[src/rtl/path_writer_pkg.sv]
// Shared constants and the controller state type for the path writer slice.
`ifndef PATH_WRITER_CONSTANTS
`define PATH_WRITER_CONSTANTS
`define NO_PREVIOUS_NODE '1
`define DEFAULT_MAX_NODES 16
`define DEFAULT_INDEX_WIDTH 5
`define DEFAULT_MADDR_WIDTH 12
`define DEFAULT_MDATA_WIDTH 16
`endif

package path_writer_pkg;

    typedef enum logic [2:0] {
        IDLE,
        WALK,
        WRITE_LEN,
        WRITE_NODE,
        ERR_LEN,
        DONE
    } PathWriterState;

endpackage

[src/rtl/path_stack.sv]
// LIFO holding the nodes of the path while it is walked from destination to source.
module path_stack #(
    parameter int MAX_NODES   = `DEFAULT_MAX_NODES,
    parameter int INDEX_WIDTH = `DEFAULT_INDEX_WIDTH
) (
    input  logic                               clock,
    input  logic                               reset,
    input  logic                               push,
    input  logic                               pop,
    input  logic                               clear,
    input  logic [INDEX_WIDTH-1:0]             push_data,
    output logic [INDEX_WIDTH-1:0]             top,
    output logic [INDEX_WIDTH-1:0]             below,
    output logic                               empty,
    output logic [$clog2(MAX_NODES+1)-1:0]     count
);

    localparam int COUNT_WIDTH = $clog2(MAX_NODES + 1);
    localparam int PTR_WIDTH   = (MAX_NODES > 1) ? $clog2(MAX_NODES) : 1;
    localparam logic [COUNT_WIDTH-1:0] FULL = COUNT_WIDTH'(MAX_NODES);
    localparam logic [COUNT_WIDTH-1:0] ONE  = COUNT_WIDTH'(1);
    localparam logic [COUNT_WIDTH-1:0] TWO  = COUNT_WIDTH'(2);

    logic [INDEX_WIDTH-1:0] entries [MAX_NODES];

    always_ff @(posedge clock or negedge reset) begin
        if (!reset) begin
            count <= '0;
        end else if (clear) begin
            count <= '0;
        end else if (push && (count != FULL)) begin
            count <= count + ONE;
        end else if (pop && (count != '0)) begin
            count <= count - ONE;
        end
    end

    // Storage carries no reset; only the occupancy count defines valid entries.
    always_ff @(posedge clock) begin
        if (push && !clear && (count != FULL)) begin
            entries[PTR_WIDTH'(count)] <= push_data;
        end
    end

    assign empty = (count == '0);
    assign top   = (count >= ONE) ? entries[PTR_WIDTH'(count - ONE)] : '0;
    assign below = (count >= TWO) ? entries[PTR_WIDTH'(count - TWO)] : '0;

endmodule

[src/rtl/path_writer.sv]
// Walks the Dijkstra predecessor vector from destination to source, then writes
// a length word followed by the path in source-to-destination order.
module path_writer
    import path_writer_pkg::*;
#(
    parameter int MAX_NODES   = `DEFAULT_MAX_NODES,
    parameter int INDEX_WIDTH = `DEFAULT_INDEX_WIDTH,
    parameter int MADDR_WIDTH = `DEFAULT_MADDR_WIDTH,
    parameter int MDATA_WIDTH = `DEFAULT_MDATA_WIDTH
) (
    input  logic                                  clock,
    input  logic                                  reset,
    input  logic                                  start,
    input  logic [INDEX_WIDTH-1:0]                source,
    input  logic [INDEX_WIDTH-1:0]                destination,
    input  logic [INDEX_WIDTH-1:0]                number_of_nodes,
    input  logic [MADDR_WIDTH-1:0]                base_address,
    input  logic [MAX_NODES-1:0][INDEX_WIDTH-1:0] prev_vector,
    output logic                                  mem_write_enable,
    input  logic                                  mem_write_ready,
    output logic [MADDR_WIDTH-1:0]                mem_addr,
    output logic [MDATA_WIDTH-1:0]                mem_write_data,
    output logic [INDEX_WIDTH:0]                  path_length,
    output logic                                  error,
    output logic                                  done
);

    localparam int COUNT_WIDTH = $clog2(MAX_NODES + 1);
    localparam logic [INDEX_WIDTH-1:0] NO_PREV  = `NO_PREVIOUS_NODE;
    localparam logic [INDEX_WIDTH:0]   CAPACITY = (INDEX_WIDTH + 1)'(MAX_NODES);
    localparam logic [INDEX_WIDTH:0]   HOP_ONE  = (INDEX_WIDTH + 1)'(1);
    localparam logic [MADDR_WIDTH-1:0] ADDR_ONE = MADDR_WIDTH'(1);
    localparam logic [COUNT_WIDTH-1:0] LAST     = COUNT_WIDTH'(1);

    PathWriterState         state;
    logic [INDEX_WIDTH-1:0] src_q;
    logic [INDEX_WIDTH-1:0] nodes_q;
    logic [MADDR_WIDTH-1:0] base_q;
    logic [INDEX_WIDTH-1:0] cursor;
    logic [INDEX_WIDTH:0]   hop_count;
    logic [INDEX_WIDTH:0]   hop_next;
    logic [INDEX_WIDTH-1:0] pred;
    logic                   accept;
    logic                   bad_request;

    logic                   stack_push;
    logic                   stack_pop;
    logic                   stack_clear;
    logic [INDEX_WIDTH-1:0] stack_top;
    logic [INDEX_WIDTH-1:0] stack_below;
    logic                   stack_empty;
    logic [COUNT_WIDTH-1:0] stack_count;

    function automatic logic [INDEX_WIDTH-1:0] pred_of(input logic [INDEX_WIDTH-1:0] node);
        pred_of = NO_PREV;
        for (int i = 0; i < MAX_NODES; i++) begin
            if (node == INDEX_WIDTH'(i)) begin
                pred_of = prev_vector[i];
            end
        end
    endfunction

    function automatic logic [MDATA_WIDTH-1:0] widen(input logic [INDEX_WIDTH:0] value);
        return MDATA_WIDTH'(value);
    endfunction

    // A predecessor that points outside the active node set is treated as "none".
    assign pred        = (cursor < nodes_q) ? pred_of(cursor) : NO_PREV;
    assign hop_next    = hop_count + HOP_ONE;
    assign accept      = mem_write_enable && mem_write_ready;
    assign bad_request = (source >= number_of_nodes) || (destination >= number_of_nodes) ||
                         ({1'b0, number_of_nodes} > CAPACITY);

    always_comb begin
        stack_push  = (state == WALK);
        stack_pop   = (state == WRITE_NODE) && accept && !stack_empty;
        stack_clear = 1'b0;
        if (((state == IDLE) || (state == DONE)) && start) begin
            stack_clear = 1'b1;
        end
        if ((state == ERR_LEN) && accept) begin
            stack_clear = 1'b1;
        end
    end

    path_stack #(
        .MAX_NODES   (MAX_NODES),
        .INDEX_WIDTH (INDEX_WIDTH)
    ) u_stack (
        .clock     (clock),
        .reset     (reset),
        .push      (stack_push),
        .pop       (stack_pop),
        .clear     (stack_clear),
        .push_data (cursor),
        .top       (stack_top),
        .below     (stack_below),
        .empty     (stack_empty),
        .count     (stack_count)
    );

    always_ff @(posedge clock or negedge reset) begin
        if (!reset) begin
            state            <= IDLE;
            src_q            <= '0;
            nodes_q          <= '0;
            base_q           <= '0;
            cursor           <= '0;
            hop_count        <= '0;
            mem_write_enable <= 1'b0;
            mem_addr         <= '0;
            mem_write_data   <= '0;
            path_length      <= '0;
            error            <= 1'b0;
            done             <= 1'b0;
        end else begin
            case (state)
                IDLE, DONE: begin
                    if (start) begin
                        src_q       <= source;
                        nodes_q     <= number_of_nodes;
                        base_q      <= base_address;
                        cursor      <= destination;
                        hop_count   <= '0;
                        path_length <= '0;
                        error       <= 1'b0;
                        done        <= 1'b0;
                        if (bad_request) begin
                            state            <= ERR_LEN;
                            mem_write_enable <= 1'b1;
                            mem_addr         <= base_address;
                            mem_write_data   <= '0;
                        end else begin
                            state <= WALK;
                        end
                    end
                end

                WALK: begin
                    hop_count <= hop_next;
                    if (cursor == src_q) begin
                        state            <= WRITE_LEN;
                        mem_write_enable <= 1'b1;
                        mem_addr         <= base_q;
                        mem_write_data   <= widen(hop_next);
                    end else if ((pred == NO_PREV) || (hop_next == {1'b0, nodes_q})) begin
                        state            <= ERR_LEN;
                        mem_write_enable <= 1'b1;
                        mem_addr         <= base_q;
                        mem_write_data   <= '0;
                    end else begin
                        cursor <= pred;
                    end
                end

                // The stack top is the source, so the first node word needs no pop yet.
                WRITE_LEN: begin
                    if (accept) begin
                        path_length    <= hop_count;
                        state          <= WRITE_NODE;
                        mem_addr       <= mem_addr + ADDR_ONE;
                        mem_write_data <= widen({1'b0, stack_top});
                    end
                end

                // The entry below the top becomes the next word, allowing back-to-back writes.
                WRITE_NODE: begin
                    if (accept) begin
                        if (stack_count == LAST) begin
                            state            <= DONE;
                            mem_write_enable <= 1'b0;
                            done             <= 1'b1;
                        end else begin
                            mem_addr       <= mem_addr + ADDR_ONE;
                            mem_write_data <= widen({1'b0, stack_below});
                        end
                    end
                end

                ERR_LEN: begin
                    if (accept) begin
                        state            <= DONE;
                        mem_write_enable <= 1'b0;
                        error            <= 1'b1;
                        path_length      <= '0;
                        done             <= 1'b1;
                    end
                end

                default: begin
                    state            <= IDLE;
                    mem_write_enable <= 1'b0;
                end
            endcase
        end
    end

endmodule

[config.mk]
export PLATFORM = ihp-sg13g2
export DESIGN_NAME = path_writer
export DESIGN_NICKNAME = d
export VERILOG_FILES = /design/src/rtl/path_writer_pkg.sv /design/src/rtl/path_stack.sv /design/src/rtl/path_writer.sv
export SDC_FILE = /design/constraint.sdc
export NUM_CORES = 1
export LEC_CHECK = 0
export CORE_MARGIN = 20
export CORE_UTILIZATION = 60
export CTS_CLUSTER_SIZE = 6
export DETAILED_ROUTE_END_ITERATION = 8
export DONT_BUFFER_PORTS = 1
export PLACE_DENSITY = 0.74
export SETUP_SLACK_MARGIN = 0.2
export SYNTH_ARGS = -nofsm -noshare
export SYNTH_HDL_FRONTEND = slang
export SYNTH_SLANG_ARGS = --single-unit
[constraint.sdc]
create_clock -name clock -period 2.8 [get_ports clock]
set_clock_uncertainty 0.15 [all_clocks]
set_input_delay 0.56 -clock clock [delete_from_list [all_inputs] [get_ports clock]]
set_output_delay 0.56 -clock clock [all_outputs]
set_load 0.02 [all_outputs]
==> reports/results.txt, run 1 <==
synthesized area per cell - 16.4 um2
most frequent cells in the layout - dfrbpq_1, o21ai_1, mux2_1, nand2_1, buf_1
core area - 0.0286 mm2
row count - 44
Peak VDD IR - 20.5 mV
max-fanout violation count - 1
GPL Wtd Cong - 0.617
Tapcell Cnt - 0
RSZ-0062 raised after global routing - no
DIE AREA - 0.0451 mm2
YS warnings - 1
hold-fix buffers at CTS - 0
number of remaining DRC errors - 0
Clk network pwr share - 26.7%
Clock Latency Late Sink - 0.37 ns
P&R area growth vs syn - 10.8%
Critical Path RT - 2.89 ns
vias in the first global route - 8,549
GR Util All Layers - 11.6%
violated checks - fanout limit
unique cell type count in the Yosys netlist - 39
sequence of cells on the critical path - buf_2 -> buf_2 -> mux2_1 -> a221oi_1 -> a221oi_1 -> a221oi_1 -> a221oi_1 -> buf_1 -> a21oi_2 -> buf_2 -> buf_2 -> o21ai_1 -> o21ai_1
worst hold path class - input pin to asynchronous set/reset pin
Reg power frac - 40.6%
kind of critical path - flip-flop to flip-flop
Setup Viol. Count Final - 0
Sw Pwr - 2760 uW
Worst Tran Pin Value - 0.631 ns
Chip Width - 212 um
RR Endpoint - mem_addr[5]
Antenna diodes - 0
Seq/Total Area, Yosys - 40.7%
CP max stage cell - dfrbpq_1
FF+latch count, synth - 148
Starting Density - 62.3%
Pleak - 0.667 uW
wire per inst - 32.0 um
CTS tree - done
Reg area - 0.00725 mm2
global route overflow - 0
Vias - 8,646
Die Y - 212 um
final setup TNS - 0 ns
first-pass GRT wire length - 60,200 um
drt pass-1 iters - 5
Arrival @ worst endpoint - 2.51 ns
Netlist Area Pre-Place - 0.0178 mm2
Pint - 6520 uW
worst setup path startpoint - cursor[0]
# clock sinks - 148
clock slew at reported path FFs - 0.03 ns
# IOs - 148
worst hold slack - 0.137 ns
crit path time final - 2.42 ns
pin count of the biggest net entering global routing - 69
CP max stage delay - 0.28 ns
R2R Path Start - cursor[0]
status - finished with violations
FF-to-FF setup slack - 0.38 ns
final wirelength - 39,300 um
number of cells on the critical path - 13
# Max-Cap Violations - 0
Nets - 1,331
period utilization - 86.3%
area of the multi-input gates - 0.00932 mm2
clock root buffer master - buf_8
hpwl dp - 30,700 um
fill count - 1,360
input/output buffers - 0
share of cells above drive strength 1 - 5.53%
Slew headroom - 74.8%
Post-Synthesis Cells - 1,084
most common cell after layout, fill and taps aside - dfrbpq_1
initial antenna violation count - 0
# H-tree levels - 5
crit end category - flip-flop
switching part of the total - 29.7%
crit-path max FO - 8
worst reg2reg path depth - 13
Critical Path Start Type - flip-flop
logic gate share of total power - 32.7%
TritonCTS Buffers - 49
Final Slew Violations - 0
Largest delay share family, worst path - compound AO/OA/AOI/OAI gates
Vias per Instance - 7.03
PD cells - 470 mW/mm2
critical path buffer and inverter count - 5
Max Fclk - 414 MHz
final hold vios - 0
drt first-iter violations - 653
clock buffer depth - 3
Final ANT Viol Nets - 0
==> cell usage after synthesis, drive strengths merged <==
master / n / share of area [%]
nand4: 14 / 0.86
nand3b: 8 / 0.57
or3: 3 / 0.21
or4: 2 / 0.16
xnor2: 7 / 0.57
and2: 29 / 1.5
nand3: 20 / 1.0
nand2b: 29 / 1.5
a22oi: 40 / 2.4
mux2: 113 / 12
or2: 9 / 0.46
nor4: 8 / 0.49
nand2: 97 / 4.0
and3: 2 / 0.14
xor2: 10 / 0.81
tiehi: 1 / 0.041
o21ai: 118 / 6.0
a21oi: 69 / 3.5
tielo: 1 / 0.041
inv: 36 / 1.1
dfrbpq: 148 / 41
and4: 3 / 0.24
mux4: 30 / 6.4
nor2: 77 / 3.2
buf: 104 / 5.8
nor2b: 23 / 1.2
nor3: 38 / 2.0
a21o: 13 / 0.93
a221oi: 32 / 2.6
==> logic make-up (layout without fill, tap and decap cells) <==
group                     Yosys count  after routing  synth area share [%]
DFF                               148            148                  40.7
muxes                             143            143                  17.9
AOI/OAI and AO/OA                 272            272                  15.5
buffers and inverters             140            198                  6.90
xor gates and xnor gates           17             17                  1.39
and+or+nand+nor                   362            362                  17.5
other                               2             90                0.0815
==> state kept, by name, indices dropped and copies added, names as in the netlist, 3 cells and up <==
name and count:
hop_count 6, u_stack.count 5, mem_addr 12, src_q 5, path_length 6, nodes_q 5, u_stack.entries 80, cursor 5
base_q 12, mem_write_data 6, state 3
==> through the flow <==
stage | util [%] | setup WS (ns) | total power, uW | area (um2) | cells
2_1_floorplan | - | 0.777 | 6220 | 18500 | 1172
3_3_place_gp | 63.5 | 0.405 | 6700 | 18200 | 1168
3_5_place_dp | 63.5 | 0.315 | 6750 | 18200 | 1168
4_1_cts | 69.0 | 0.307 | 9230 | 19700 | 1229
5_1_grt | 69.1 | 0.220 | 9690 | 19700 | 1230
6_report | 69.1 | 0.384 | 9290 | 19700 | 1230
==> layout make-up <==
class                   count  share of cell area [%]
clock buffers              49                    7.62
clock inverters            12                   0.331
inverters                  36                    1.03
multi-input cells         794                    47.2
flip-flops and latches    148                    36.7
tie cells                  90                    3.31
repair buffers            101                    3.77
==> worst max path at each step <==
| stage | slack [ns] | to |
|---|---|---|
| after floorplan | 0.78 | mem_addr[10] |
| after global placement | 0.41 | mem_write_data[4] |
| after detailed placement | 0.32 | mem_write_data[3] |
| after CTS | 0.31 | mem_write_data[1] |
| after global routing | 0.22 | mem_addr[6] |
| final | 0.38 | mem_addr[5] |
==> per-layer routing <==
| layer | vias up | GRT usage [%] | wire, um |
|---|---|---|---|
| Metal5 | - | 0 | 52 |
| Metal4 | 6 | 0.0492 | 1900 |
| Metal3 | 368 | 19.9 | 19100 |
| Metal2 | 4051 | 27.0 | 18300 |
| Metal1 | 4221 | - | - |
==> power by group through the flow <==
stage / Clock, uW / Combinational, uW / Sequential [uW]
after global routing: 2600 / 3270 / 3820
after floorplan: 0 / 2590 / 3620
after detailed placement: 0 / 2950 / 3800
after global placement: 0 / 2910 / 3790
final: 2480 / 3040 / 3770
after CTS: 2480 / 2960 / 3780
==> repair_timing <==
| item | 4_1_cts | 5_1_grt |
|---|---|---|
| setup buffers | 0 | 1 |
| endpoints found under the setup margin | 0 | 14 |
| resized for setup | 0 | 4 |
No activity file was read; power rests on OpenSTA's default activity.
==> inputs of run 2 (changes only) <==
==> constraint.sdc (replaced) <==
create_clock -name clock -period 2.8 [get_ports clock]
set_clock_uncertainty 0.15 [all_clocks]
set_input_delay 0.28 -clock clock [delete_from_list [all_inputs] [get_ports clock]]
set_output_delay 0.28 -clock clock [all_outputs]
set_load 0.02 [all_outputs]
==> reports/results.txt, run 2 (same netlist as run 1, synthesis figures left out) <==
Die Y - 212 um
Clock Latency Late Sink - 0.37 ns
GPL Wtd Cong - 0.620
violated checks - fanout limit
final hold vios - 0
Arrival @ worst endpoint - 2.53 ns
Critical Path RT - 2.89 ns
share of cells above drive strength 1 - 5.30%
vias in the first global route - 8,829
period utilization - 87.3%
drt pass-1 iters - 5
max reg flops - 80
status - finished with violations
Chip Width - 212 um
crit end category - flip-flop
P&R area growth vs syn - 13.6%
setup ws final - 0.357 ns
# clock sinks - 148
TritonCTS Buffers - 49
GR Util All Layers - 11.9%
Slew headroom - 75.0%
input/output buffers - 0
first-pass GRT wire length - 61,800 um
dpl ws - 0.359 ns
# Max-Cap Violations - 0
drt first-iter violations - 564
Starting Density - 62.3%
Setup Viol. Count Final - 0
wire per inst - 32.7 um
Pleak - 0.652 uW
most common cell after layout, fill and taps aside - dfrbpq_1
Reg area - 0.00725 mm2
crit-path max FO - 8
PD cells - 461 mW/mm2
Nets - 1,365
Max Fclk - 409 MHz
Critical Path Start Type - flip-flop
fill count - 1,298
global route overflow - 0
# IOs - 148
row count - 44
core area - 0.0286 mm2
# H-tree levels - 5
final wirelength - 41,300 um
Worst Tran Pin Value - 0.628 ns
Biggest register - u_stack.entries
Vias per Instance - 6.95
worst hold path class - input pin to flip-flop
clock slew at reported path FFs - 0.02 ns
Antenna diodes - 0
area of the multi-input gates - 0.00932 mm2
max-fanout violation count - 1
crit path time final - 2.44 ns
DIE AREA - 0.0451 mm2
hpwl dp - 30,500 um
RSZ-0062 raised after global routing - no
Vias - 8,788
final setup TNS - 0 ns
Final ANT Viol Nets - 0
clock buffer depth - 3
Peak VDD IR - 7.16 mV
kind of critical path - flip-flop to flip-flop
most frequent cells in the layout - dfrbpq_1, o21ai_1, mux2_1, buf_1, nand2_1
Largest regs - u_stack.entries (80), base_q (12), mem_addr (12)
Tapcell Cnt - 0
number of remaining DRC errors - 0
clock root buffer master - buf_8
Final Slew Violations - 0
pin count of the biggest net entering global routing - 69
Pwr Total - 9330 uW
CTS tree - done
initial antenna violation count - 0
[run 2: worst paths after layout]
| kind | from | depth (start not counted) | slack (ns) | endpoint |
|---|---|---|---|---|
| setup / recovery | cursor[3] | 11 | 0.36 | mem_addr[3] |
| hold / removal | destination[3] | 2 | 0.02 | cursor[3] |
| setup reg to reg | cursor[3] | 11 | 0.36 | mem_addr[3] |
| hold reg to reg | u_stack.entries[2][3] | 2 | 0.16 | u_stack.entries[2][3] |
| max in group asynchronous | reset | 5 | 1.23 | mem_write_data[3] |
| min in group asynchronous | reset | 2 | 0.55 | src_q[2] |
[run 2: timing repair]
item / 4_1_cts / 5_1_grt
hold endpoints to repair: 106 / 0
hold buffers: 27 / 0
endpoints found under the setup margin: 0 / 8
resized for setup: 0 / 2
setup buffers: 0 / 0
[run 2: cell type report]
| type | count | share of cell area (%) |
|---|---|---|
| Clock inverter | 12 | 0.323 |
| Clock buffer | 49 | 7.43 |
| Sequential cell | 148 | 35.8 |
| Timing Repair Buffer | 135 | 6.10 |
| Inverter | 36 | 1.00 |
| Multi-Input combinational cell | 794 | 46.1 |
| Tie cell | 90 | 3.23 |
[run 2: where the power goes]
group / switching [uW] / internal (uW) / total, uW
Clock: 778 / 1710 / 2480
Sequential: 346 / 3410 / 3760
Combinational: 1670 / 1420 / 3090
Total: 2790 / 6540 / 9330
[run 2: worst max-delay path, stage by stage, from the launching register on]
cell	delay, ns
dfrbpq_1	0.23
buf_1	0.20
nor2b_2	0.20
nand3_1	0.16
a21o_1	0.14
a221oi_1	0.16
a221oi_1	0.15
a221oi_1	0.19
a21o_1	0.25
nand2_2	0.15
buf_1	0.20
o21ai_1	0.12
[run 2: stage by stage]
stage          util (%)  std cells  hold slack, ns  instance area, um2
2_1_floorplan         -       1172           0.122               18500
3_3_place_gp       63.5       1165           0.142               18100
3_5_place_dp       63.5       1165           0.146               18100
4_1_cts            70.5       1253         0.00225               20100
5_1_grt            70.8       1264         0.00312               20200
6_report           70.8       1264          0.0200               20200
[run 2: routing by layer]
metal   vias up  GRT usage [%]  routed length, um
Metal5        -              0                 72
Metal4        7          0.384               2240
Metal3      403           20.4              19900
Metal2     4079           27.8              19100
Metal1     4299              -                  -
==> inputs of run 3 (changes only) <==
==> constraint.sdc (replaced) <==
create_clock -name clock -period 2.8 [get_ports clock]
set_clock_uncertainty 0.15 [all_clocks]
set_input_delay 0.28 -clock clock [delete_from_list [all_inputs] [get_ports clock]]
set_output_delay 0.28 -clock clock [all_outputs]
set_load 0.01 [all_outputs]
==> reports/results.txt, run 3 (same netlist as run 1, synthesis figures left out) <==
status - finished with violations
violated checks - fanout limit
wire per inst - 32.6 um
Vias - 8,852
RR Endpoint - mem_addr[7]
DIE AREA - 0.0451 mm2
DR WL Metal4 - 1930 um
max-fanout violation count - 1
vias in the first global route - 8,896
CP max stage delay - 0.24 ns
initial antenna violation count - 0
# H-tree levels - 5
final wirelength - 41,400 um
crit-path max FO - 8
# clock sinks - 148
sequence of cells on the critical path - buf_1 -> nor2b_2 -> nand3_1 -> a21o_1 -> a221oi_1 -> a221oi_1 -> a221oi_1 -> a21o_2 -> nand2_2 -> buf_1 -> o21ai_1
global route overflow - 0
RSZ-0062 raised after global routing - no
drt first-iter violations - 531
period utilization - 87.9%
Tapcell Cnt - 0
# IOs - 148
drt pass-1 iters - 4
P&R area growth vs syn - 14.0%
Die Y - 212 um
dpl ws - 0.384 ns
PD cells - 460 mW/mm2
Vias per Instance - 6.96
TritonCTS Buffers - 49
CP max stage cell - dfrbpq_1
clock slew at reported path FFs - 0.03 ns
number of cells on the critical path - 11
row count - 44
final hold vios - 0
Max Fclk - 406 MHz
Starting Density - 62.3%
wire length on Metal3 - 19,900 um
most frequent cells in the layout - dfrbpq_1, o21ai_1, mux2_1, buf_1, nand2_1
Largest regs - u_stack.entries (80), base_q (12), mem_addr (12)
critical path endpoint - mem_addr[7]
Critical Path RT - 2.88 ns
# Max-Cap Violations - 0
worst setup path startpoint - cursor[3]
kind of critical path - flip-flop to flip-flop
clock buffer depth - 3
Critical Path Start Type - flip-flop
Arrival @ worst endpoint - 2.54 ns
Setup Viol. Count Final - 0
most common cell after layout, fill and taps aside - dfrbpq_1
Pleak - 0.649 uW
Clock Latency Late Sink - 0.37 ns
Pwr Total - 9340 uW
crit path time final - 2.46 ns
setup ws final - 0.339 ns
worst hold path class - input pin to flip-flop
Final Slew Violations - 0
FF-to-FF setup slack - 0.34 ns
number of remaining DRC errors - 0
Largest delay share family, worst path - compound AO/OA/AOI/OAI gates
Slew headroom - 77.7%
GR Util All Layers - 11.9%
crit end category - flip-flop
pin count of the biggest net entering global routing - 69
fill count - 1,298
share of cells above drive strength 1 - 5.35%
critical path buffer and inverter count - 2
clock root buffer master - buf_8
wl on Metal2 - 19,600 um
Biggest register - u_stack.entries
Final ANT Viol Nets - 0
R2R Path Start - cursor[3]
hpwl dp - 31,100 um
CTS tree - done
Worst Tran Pin Value - 0.559 ns
Nets - 1,372
first-pass GRT wire length - 61,900 um
Peak VDD IR - 8.44 mV
core area - 0.0286 mm2
final setup TNS - 0 ns
worst reg2reg path depth - 11
Chip Width - 212 um
GPL Wtd Cong - 0.613
max reg flops - 80
most frequent CP cell - a221oi_1
input/output buffers - 0
Antenna diodes - 0
run 3: cell types whose count changed in the layout (fill, tap and decap cells not counted), sizes merged:
cell,before,now
buf,157,162
dlygate4sd3,27,29
run 3: area by class of cell:
class	count	area (um2)	area share (%)
Timing Repair Buffer	142	1300	6.41
Clock inverter	12	65.3	0.322
Multi-Input combinational cell	794	9330	45.9
Sequential cell	148	7250	35.7
Clock buffer	49	1500	7.41
Tie cell	90	653	3.22
Inverter	36	203	1.00
run 3: repair_timing:
action | CTS | global route
endpoints found under the hold margin | 108 | 0
hold buffers | 29 | 0
setup endpoints to repair | 0 | 14
gates resized for setup | 0 | 4
setup buffers | 0 | 1
run 3: worst reg2reg max path, stage delays in order, from the launching register on:
cell,delay (ns)
dfrbpq_1,0.24
buf_1,0.20
nor2b_2,0.20
nand3_1,0.17
a21o_1,0.15
a221oi_1,0.17
a221oi_1,0.15
a221oi_1,0.20
a21o_2,0.22
nand2_2,0.12
buf_1,0.20
o21ai_1,0.15
run 3: how the worst min path moves through the flow:
stage / start / endpoint / slack (ns) / depth (start not counted)
floorplan: u_stack.entries[10][3] / u_stack.entries[10][3] / 0.12 / 2
global placement: u_stack.entries[2][2] / u_stack.entries[2][2] / 0.15 / 2
detailed placement: u_stack.entries[6][3] / u_stack.entries[6][3] / 0.16 / 2
CTS: base_address[5] / mem_addr[5] / 0.01 / 4
global route: destination[1] / cursor[1] / 0.02 / 2
finish: destination[1] / cursor[1] / 0.02 / 2
run 3: per-stage QoR:
stage / cell area, um2 / utilization (%) / hold WS (ns) / instances
after floorplan: 18500 / - / 0.122 / 1172
after global placement: 18200 / 63.6 / 0.148 / 1169
after detailed placement: 18200 / 63.6 / 0.158 / 1169
after CTS: 20200 / 70.7 / 0.0118 / 1259
after global routing: 20300 / 71.0 / 0.0219 / 1271
final: 20300 / 71.0 / 0.0236 / 1271
run 3: power breakdown:
group	switching (uW)	total [uW]	internal, uW
registers	307	3720	3410
clock network	771	2480	1710
logic	1710	3140	1430
total	2790	9340	6550
run 3: layer usage:
layer | track usage (%) | vias up | share of wire (%)
Metal5 | 0 | - | 0.041
Metal2 | 27.8 | 4204 | 47
Metal4 | 0.404 | 2 | 4.7
Metal1 | - | 4305 | -
Metal3 | 20.4 | 341 | 48
